==> config.mk <==
export PLATFORM = asap7
export DESIGN_NAME = step_shaper
export DESIGN_NICKNAME = d
export VERILOG_FILES = /design/src/rtl/step_shaper.sv
export SDC_FILE = /design/constraint.sdc
export NUM_CORES = 1
export LEC_CHECK = 0
export ABC_CLOCK_PERIOD_IN_PS = 200
export BUFFER_PORTS_ARGS = -buffer_cell BUFx4_ASAP7_75t_R
export CAP_MARGIN = 25
export CELL_PAD_IN_SITES_DETAIL_PLACEMENT = 0
export CELL_PAD_IN_SITES_GLOBAL_PLACEMENT = 2
export CORE_ASPECT_RATIO = 0.6
export CORE_UTILIZATION = 31
export CORNER = BC
export CTS_CLUSTER_DIAMETER = 25
export DETAILED_ROUTE_END_ITERATION = 10
export GPL_ROUTABILITY_DRIVEN = 0
export PLACE_DENSITY_LB_ADDON = 0.1
export SYNTH_ARGS = -nofsm -noshare
export SYNTH_HDL_FRONTEND = slang
export SYNTH_SLANG_ARGS = --single-unit
==> constraint.sdc <==
# times in ps, capacitances in fF
create_clock -name clk -period 200 [get_ports clk]
set_input_delay 40 -clock clk [delete_from_list [all_inputs] [get_ports clk]]
set_output_delay 40 -clock clk [all_outputs]
set_load 2 [all_outputs]
==> src/rtl/step_shaper.sv <==
// step_shaper: turns raw motion-engine step/dir levels into driver-legal pulses.
// Define STEP_SHAPER_BOTH_EDGES_EN to count both step_in edges as requests.
module step_shaper #(
    parameter int MOTORS    = 3,
    parameter int CNT_WIDTH = 8
) (
    input  logic                 clk,
    input  logic                 reset,
    input  logic [MOTORS-1:0]    step_in,
    input  logic [MOTORS-1:0]    dir_in,
    input  logic [CNT_WIDTH-1:0] t_setup,
    input  logic [CNT_WIDTH-1:0] t_high,
    input  logic [CNT_WIDTH-1:0] t_low,
    input  logic                 ovr_clear,
    output logic [MOTORS-1:0]    m_step,
    output logic [MOTORS-1:0]    m_dir,
    output logic [MOTORS-1:0]    overrun,
    output logic [MOTORS-1:0]    busy
);
    typedef enum logic [1:0] {IDLE, SETUP, HIGH, LOW} state_t;

    localparam logic [CNT_WIDTH-1:0] ONE = 1;

    logic [MOTORS-1:0]    prev_step;
    logic [MOTORS-1:0]    req;
    logic [CNT_WIDTH-1:0] ld_setup;
    logic [CNT_WIDTH-1:0] ld_high;
    logic [CNT_WIDTH-1:0] ld_low;

`ifdef STEP_SHAPER_BOTH_EDGES_EN
    assign req = step_in ^ prev_step;
`else
    assign req = step_in & ~prev_step;
`endif

    // A zero field still means one clock, so load max(t,1)-1.
    assign ld_setup = (t_setup == '0) ? '0 : t_setup - ONE;
    assign ld_high  = (t_high == '0)  ? '0 : t_high - ONE;
    assign ld_low   = (t_low == '0)   ? '0 : t_low - ONE;

    always_ff @(posedge clk) begin
        prev_step <= step_in;
    end

    for (genvar i = 0; i < MOTORS; i++) begin : g_ch
        state_t               state;
        logic [CNT_WIDTH-1:0] timer;
        logic                 pend;
        logic                 pend_dir;
        logic                 step_r;
        logic                 dir_r;
        logic                 ovr_r;
        logic                 start;
        logic                 src_dir;
        logic                 drop;

        always_comb begin
            start   = (state == IDLE) & (pend | req[i]);
            src_dir = pend ? pend_dir : dir_in[i];
            drop    = req[i] & pend & ~start;
        end

        always_ff @(posedge clk) begin
            if (reset) begin
                state    <= IDLE;
                timer    <= '0;
                pend     <= 1'b0;
                pend_dir <= 1'b0;
                step_r   <= 1'b0;
                dir_r    <= 1'b0;
                ovr_r    <= 1'b0;
            end else begin
                // Leaving IDLE frees the slot for a same-cycle request.
                if (start) begin
                    pend <= pend & req[i];
                end else if (req[i]) begin
                    pend <= 1'b1;
                end
                if (req[i] & ~drop) begin
                    pend_dir <= dir_in[i];
                end

                if (drop) begin
                    ovr_r <= 1'b1;
                end else if (ovr_clear) begin
                    ovr_r <= 1'b0;
                end

                unique case (state)
                    IDLE: begin
                        if (start) begin
                            if (src_dir == dir_r) begin
                                state  <= HIGH;
                                step_r <= 1'b1;
                                timer  <= ld_high;
                            end else begin
                                state <= SETUP;
                                dir_r <= src_dir;
                                timer <= ld_setup;
                            end
                        end
                    end
                    SETUP: begin
                        if (timer == '0) begin
                            state  <= HIGH;
                            step_r <= 1'b1;
                            timer  <= ld_high;
                        end else begin
                            timer <= timer - ONE;
                        end
                    end
                    HIGH: begin
                        if (timer == '0) begin
                            state  <= LOW;
                            step_r <= 1'b0;
                            timer  <= ld_low;
                        end else begin
                            timer <= timer - ONE;
                        end
                    end
                    LOW: begin
                        if (timer == '0) begin
                            state <= IDLE;
                        end else begin
                            timer <= timer - ONE;
                        end
                    end
                    default: state <= IDLE;
                endcase
            end
        end

        assign m_step[i]  = step_r;
        assign m_dir[i]   = dir_r;
        assign overrun[i] = ovr_r;
        assign busy[i]    = (state != IDLE) | pend;
    end

endmodule

== Word level (Yosys, flattened, before mapping) ==
Cells that the tools add are included.

* Register bits: 48
* Input bits: 33
* Output and inout bits: 12
* Word-level logic and storage cells: 187

* Add/subtract/negate cells: 6
* Eq/ne operators: 30
* Mux-type cells: 67
* Bitwise gates (word level): 29
* Reductions and logical operators: 33

{| class="wikitable"
|+ Operator list
! cell !! number
|-
| 8-bit two-way mux || 18
|-
| 8-bit one-hot mux with 4 select lines || 3
|-
| 8-bit zero test || 6
|-
| 8-bit by 1-bit subtractor with 8-bit output, second input constant || 6
|-
| 2-bit two-way mux || 15
|-
| 2-bit inequality test, second input constant || 15
|-
| 1-bit two-way mux || 25
|-
| 2-bit one-hot mux with 4 select lines || 3
|-
| 2-bit nonzero test || 9
|-
| 5-bit AND reduction || 3
|-
| 1-bit AND || 12
|-
| 2-bit equality test, second input constant || 6
|-
| 4-bit AND reduction || 3
|-
| 1-bit inverter || 9
|-
| 1-bit one-hot mux with 3 select lines || 3
|-
| 3-bit AND reduction || 3
|-
| 3-bit nonzero test || 3
|-
| 2-bit by 1-bit equality test with 1-bit output, second input constant || 3
|-
| 2-bit zero test || 3
|-
| 2-bit by 1-bit inequality test with 1-bit output, second input constant || 3
|-
| 1-bit bitwise OR || 6
|-
| 2-bit AND reduction || 3
|-
| 3-bit AND || 1
|-
| 1-bit equality test || 3
|-
| 3-bit inverter || 1
|}

== Depth between registers and ports, before layout ==
Gate-level depths: netlist of the first run.

* Depth in word-level cells: 8
* Depth in mapped cells: 8
* Depth with buffers taken out: 6

== Least setup slack after synthesis of the first run ==
OpenSTA, ideal clock, no wires.

* Kind: register to register
* From: reg g_ch[2].timer[0]
* To: reg g_ch[2].timer[5]
* Library setup time: 15.1 ps
* Arrival time: 194.9 ps
* Required time: 184.9 ps
* Path slack: -10.1 ps
* Cell stages (with the launch flop): 8
* Path buffers: 2
* Period minus slack after synthesis: 210.1 ps
* Cells stage by stage: DFFHQNx1 > AND5x1 > AND4x1 > AO21x1 > BUFx3 > BUFx3 > AO21x1 > OA31x2

* Cells in the longest elaborated chain, start to end: 3
* Elaborated cells between the ends (all ways): 8
* Classes of those cells: 1 x add/sub; 1 x eq/ne; 4 x mux; 2 x reduce/logical

{| class="wikitable"
|+ Ends and longest elaborated chain
! what !! RTL line !! source
|-
| start: declaration || 47 || <nowiki>logic [CNT_WIDTH-1:0] timer;</nowiki>
|-
| start signal: assignment || 95 || <nowiki>timer <= ld_high;</nowiki>
|-
| start signal: assignment || 99 || <nowiki>timer <= ld_setup;</nowiki>
|-
| start signal: assignment || 107 || <nowiki>timer <= ld_high;</nowiki>
|-
| 8-bit by 1-bit subtractor with 8-bit output or 8-bit zero test (tied branches) || - ||
|-
| 8-bit two-way mux (tied with other cells) || 122 || <nowiki>if (timer == '0) begin</nowiki>
|-
| 8-bit one-hot mux with 4 select lines or 2-bit AND reduction (tied branches) || - ||
|}

Parallel ways exist; a longest one is shown, timed or not. The select of a mux whose other input is x is not followed.
A chain may end at the register's enable or synchronous reset.

== Final worst setup path of the first run ==
* From: reg g_ch[2].timer[0]
* To: reg g_ch[2].timer[6]

The elaborated chain is that of the path after synthesis.

==> results of run 1 <==
power by group:
| part | internal (mW) | leakage [nW] | total (mW) | switching [mW] |
|---|---|---|---|---|
| combinational | 1.19 | 44.7 | 2.21 | 1.02 |
| clock | 0.0873 | 0.603 | 0.223 | 0.136 |
| sequential | 0.565 | 7.85 | 0.644 | 0.0791 |
| total | 1.84 | 53.2 | 3.08 | 1.24 |
cells by family after synthesis:
group,count (synthesis)
xor+xnor,20
buf+inv,79
compound gates,195
simple gates,208
fa+ha+maj,4
flops,48
metrics by stage:
stage / worst slack, ps / setup TNS [ps]
after floorplan: -4.52 / -8.31
after global placement: -27.2 / -446
after detailed placement: -28.9 / -463
after CTS: 1.17 / 0
after global routing: 0.208 / 0
final: 3.04 / 0
final cells by class:
cell class                      count  area [um2]  share of cell area
Clock buffer                        7       0.744             0.00948
Clock inverter                      1      0.0729            0.000930
Sequential cell                    48        14.0               0.179
Inverter                           35        1.53              0.0195
Timing Repair Buffer              147        13.8               0.176
Multi-Input combinational cell    427        45.8               0.584
Tap cell                           82        2.39              0.0305
worst max-delay path, cell delays in order, from the launching register on:
cell,delay (ps)
DFFHQNx2_ASAP7_75t_R,46
AND5x2_ASAP7_75t_R,31
AND4x2_ASAP7_75t_R,33
BUFx3_ASAP7_75t_R,17
AND2x2_ASAP7_75t_R,14
AO32x1_ASAP7_75t_R,18
AO21x1_ASAP7_75t_R,12
OA211x2_ASAP7_75t_R,19
cell usage in the layout, fill, tap and decap left out, types with 19 or more instances in the layout:
master and n:
INVx1_ASAP7_75t_R 35, AND3x1_ASAP7_75t_R 34, NOR2x1_ASAP7_75t_R 21, NAND2x1_ASAP7_75t_R 47, AOI21x1_ASAP7_75t_R 23, AO22x1_ASAP7_75t_R 19, AND2x2_ASAP7_75t_R 34, AO21x1_ASAP7_75t_R 37
OA211x2_ASAP7_75t_R 29, DFFHQNx1_ASAP7_75t_R 45, OA21x2_ASAP7_75t_R 41, OR3x1_ASAP7_75t_R 25, BUFx3_ASAP7_75t_R 94, BUFx4_ASAP7_75t_R 49
final timing paths:
| check | to | cells past startpoint |
|---|---|---|
| worst min-delay path | prev_step[2] | 2 |
| worst min register to register | g_ch[2].step_r | 1 |
| worst max register to register | g_ch[2].timer[6] | 7 |
| worst max-delay path | g_ch[2].timer[6] | 7 |
metal layers:
metal  vias to the layer above  track usage  part of all wire
M6                           0            0                 0
M3                         306        0.136              0.40
M2                        3187        0.227              0.50
M4                          29       0.0278             0.079
M7                           -            0                 0
M5                           0       0.0167             0.017
M1                        2233            -                 -
repair_timing:
| item | in CTS | in global routing |
|---|---|---|
| hold buffers | 3 | 0 |
| gates cloned | 0 | 0 |
| resized for setup | 1 | 5 |
| setup buffers | 2 | 2 |
| endpoints found under the setup margin | 3 | 7 |
| endpoints found under the hold margin | 3 | 0 |
registers in the layout (all words and copies together), names as in the netlist:
| signal | count |
|---|---|
| g_ch.state | 6 |
| prev_step | 3 |
| g_ch.timer | 24 |
| g_ch.step_r | 3 |
| g_ch.dir_r | 3 |
| g_ch.ovr_r | 3 |
| g_ch.pend_dir | 3 |
| g_ch.pend | 3 |
==> parameters.txt, run 1 <==
Parameter                              Value

Synthesis
  Most common flop cell mapped by yosys    DFFHQNx1_ASAP7_75t_R
  Area fraction in compound gates after synthesis    0.351
  Unique cell type count in the Yosys netlist    33
  Simple-Gate Fraction of Synth Area    0.295
  Post-Synthesis Net Count    587
  Adder-cell area share of the yosys netlist    0.00817
  Xor-xnor portion of the synthesized cell area    0.0499
  Leading post-synthesis cells by instance count    DFFHQNx1_ASAP7_75t_R (48), NAND2x1_ASAP7_75t_R (47), OA21x2_ASAP7_75t_R (41)
  Share of flip-flops with an asynchronous set or reset after synthesis    0
  Synthesized area divided by synthesized cell count    0.116 um2
  Gate count after technology mapping    554
  Leading cell type by number of instances after synthesis    DFFHQNx1_ASAP7_75t_R
  Cell type with the largest total area after synthesis    DFFHQNx1_ASAP7_75t_R
  Number of register bits inferred by synthesis    48
  Largest family of logic cells by synthesized area    compound AO/OA/AOI/OAI gates
  Post-synthesis sequential area ratio    0.218
  Cell Area, Synth    64.3 um2
  Warnings, synthesis    1
  Proportion of netlist area held by the largest area contributor    0.218
  Top cells by area, synth    DFFHQNx1_ASAP7_75t_R (22%), OA21x2_ASAP7_75t_R (6.5%), NAND2x1_ASAP7_75t_R (6.4%), OA211x2_ASAP7_75t_R (5.3%), AND2x2_ASAP7_75t_R (5.0%)

Clock tree
  CTS buffer count    5
  H-Tree Level Count    2
  Number of clock sinks    48
  Clock transition at path regs    22 ps
  Insertion delay of the later-clocked pin in the worst-skew pair    47 ps
  Root buf cell    BUFx4_ASAP7_75t_R
  Maximum number of buffers from clock root to sink    2
  CTS tree    built

Drt
  Total detailed-routing wirelength    1870 um
  M4 wire length    147 um
  Router iterations before antenna repair    4
  M3 layer wire length in the routed design    751 um
  M2 routed wirelength after detailed routing    938 um
  Post-detailed-route DRC marker count    0
  Via density per instance    7.70
  Number of DRC markers after the initial detailed-route iteration    192
  Wire per inst    2.50 um
  Number of nets with antenna violations after routing    0
  Routed vias    5755

Global routing
  Total routing resource utilization after global routing    0.0831
  Total congestion overflow    0
  Vias in the first global route    5044
  Wire length of the first global-routing pass    2810 um
  Pin count of the biggest net entering global routing    19

Layout
  Final Util    0.382
  Final design area excluding fillers    78.4 um2
  Syn-to-layout area delta    22.0%
  Diode count    0
  Final instance count without filler cells    747
  Share of layout cells above drive strength 1    0.469
  Filler instances    1007
  Nets    697

Setup path
  Maximum net fanout on the critical path    5
  Type of the worst setup path    flip-flop to flip-flop
  Element type at the critical path end    flip-flop
  Crit start category    flip-flop
  Setup slack of the worst register-to-register path    3 ps
  Reg-to-reg critical path startpoint    g_ch[2].timer[0]
  Start point of the critical path    g_ch[2].timer[0]
  Required time of the worst setup path    241 ps
  Data arrival, critical path    238 ps

Timing
  RSZ-0062 raised after global routing    false
  Maximum achievable frequency    5080 MHz
  Count of final max-slew check failures    0
  Worst Tran Pin Value    72.6 ps
  Final setup fails    0
  Fin crit share    0.985
  Hold Worst Slack    8.07 ps
  Clock Skew    2.67 ps
  Hold violation total from the final report    0
  Clock period minus final worst setup slack    197 ps
  Max_slew headroom    0.773

Flow run
  Number of violations of the max-capacitance limit    0

Floorplanning
  Std-Cell Rows    41
  Initial core utilization    0.313
  Overall die height    13.2 um
  Area of the core region    205 um2
  Die Width    20.6 um
  Die Area    271 um2
  Number of I/O pins    45

Place
  DPL Wire Length    1470 um
  IO buf count    44
  Placed insts    735
  Cell area after placement    77.1 um2

Power and ir drop
  Leakage power    53.2 nW
  Power, Total    3.08 mW
  IR drop worst, VDD    8.19 mV
  Power density over cell area    39300 nW/um2

Status
  Run status    finished clean

Hold path
  Type of the worst min-delay path    input port to flip-flop
  Start point of the worst hold path    step_in[2]
(Power assumes the default switching activity.)
==> inputs of run 2 (changes only) <==
- CORE_UTILIZATION: 31 -> 35
==> parameters.txt, run 2 (same netlist as run 1, synthesis figures left out) <==
Parameter                              Value

Clock tree
  H-Tree Level Count    2
  Maximum number of buffers from clock root to sink    2
  CTS tree    built
  Clock transition at path regs    23 ps
  Root buf cell    BUFx4_ASAP7_75t_R
  CTS buffer count    5
  Insertion delay of the later-clocked pin in the worst-skew pair    48 ps
  Number of clock sinks    48

Setup path
  Start point of the critical path    g_ch[2].timer[0]
  Type of the worst setup path    flip-flop to flip-flop
  Required time of the worst setup path    248 ps
  Data arrival, critical path    245 ps
  Crit start category    flip-flop
  Element type at the critical path end    flip-flop
  Maximum net fanout on the critical path    7
  Reg-to-reg critical path startpoint    g_ch[2].timer[0]

Timing
  Hold violation total from the final report    0
  Worst Tran Pin Value    63.3 ps
  Count of final max-slew check failures    0
  Hold Worst Slack    7.01 ps
  Clock period minus final worst setup slack    197 ps
  Final setup fails    0
  Fin crit share    0.983
  Maximum achievable frequency    5090 MHz
  Clock Skew    3.62 ps
  RSZ-0062 raised after global routing    false
  Max_slew headroom    0.802

Power and ir drop
  Power, Total    3.14 mW
  Power density over cell area    39800 nW/um2
  Leakage power    53.4 nW
  IR drop worst, VDD    8.40 mV

Layout
  Filler instances    965
  Final design area excluding fillers    78.8 um2
  Nets    699
  Diode count    0
  Register name with the most flops    g_ch.timer
  Syn-to-layout area delta    22.6%
  Largest registers    g_ch.timer: 24 flops, g_ch.state: 6 flops
  Share of layout cells above drive strength 1    0.471
  Most frequent cells in the layout    BUFx3_ASAP7_75t_R (94), BUFx4_ASAP7_75t_R (49), NAND2x1_ASAP7_75t_R (47)
  Most common library cell in the layout ignoring fill and taps    BUFx3_ASAP7_75t_R
  Number of flip-flops in the largest register    24

Place
  IO buf count    44
  DPL Wire Length    1470 um
  Cell area after placement    77.4 um2

Hold path
  Type of the worst min-delay path    input port to flip-flop
  Start point of the worst hold path    step_in[1]

Drt
  Wire per inst    2.53 um
  Number of DRC markers after the initial detailed-route iteration    121
  Router iterations before antenna repair    4
  Via density per instance    7.76
  Post-detailed-route DRC marker count    0
  Number of nets with antenna violations after routing    0
  Routed vias    5769
  Total detailed-routing wirelength    1880 um

Floorplanning
  Std-Cell Rows    38
  Overall die height    12.5 um
  Number of I/O pins    45
  Die Area    244 um2
  Die Width    19.5 um
  Initial core utilization    0.359
  Area of the core region    179 um2

Status
  Run status    finished clean

Flow run
  Number of violations of the max-capacitance limit    0

Global routing
  Total congestion overflow    0
  Vias in the first global route    5011
  Pin count of the biggest net entering global routing    19
  Total routing resource utilization after global routing    0.0939
  Wire length of the first global-routing pass    2810 um
==> run 2: path summary, 6_finish.rpt <==
path	to	slack [ps]	cells past startpoint
worst max register to register	g_ch[2].timer[4]	3	6
worst max-delay path	g_ch[2].timer[4]	3	6
worst min register to register	g_ch[2].step_r	41	1
worst min-delay path	prev_step[1]	7	2
==> run 2: power by group <==
part | switching (mW) | internal (mW)
clock network | 0.136 | 0.145
registers | 0.0785 | 0.565
logic | 1.03 | 1.19
==> run 2: through the flow <==
step	setup TNS [ps]	setup WS (ps)	util	std cells
2_1_floorplan	-8.31	-4.52	-	554
3_3_place_gp	-473	-25.7	0.432	733
3_5_place_dp	-490	-27.2	0.432	733
4_1_cts	0	0.547	0.439	742
5_1_grt	0	0.697	0.440	743
6_report	0	3.38	0.440	743
==> run 2: layout make-up <==
type	count	area, um2	share of cell area
clock buffers	8	1.14	0.0144
inverters	35	1.53	0.0194
multi-input cells	427	45.8	0.581
flip-flops and latches	48	14.0	0.178
well taps	76	2.22	0.0281
repair buffers	149	14.1	0.179
==> run 2: worst max-delay path: stages, from the launching register on <==
cell	delay (ps)
DFFHQNx2_ASAP7_75t_R	46
AND5x2_ASAP7_75t_R	34
AND4x2_ASAP7_75t_R	32
BUFx3_ASAP7_75t_R	16
OAI21x1_ASAP7_75t_R	17
AO32x1_ASAP7_75t_R	29
OA211x2_ASAP7_75t_R	22
==> run 2: routing by layer <==
| layer | wire, um | up-vias | track usage |
|---|---|---|---|
| M7 | 0 | - | 0 |
| M6 | 0 | 0 | 0 |
| M5 | 28 | 2 | 0.0162 |
| M4 | 182 | 47 | 0.0304 |
| M3 | 730 | 351 | 0.151 |
| M2 | 937 | 3132 | 0.260 |
| M1 | - | 2237 | - |
==> run 2: what timing repair did <==
item                                    CTS  global route
cloned                                    0             0
endpoints found under the setup margin    2            10
hold buffers                              3             0
gates resized for setup                   0             5
setup buffers                             0             2
hold endpoints to repair                  3             0
pin swaps                                 0             0
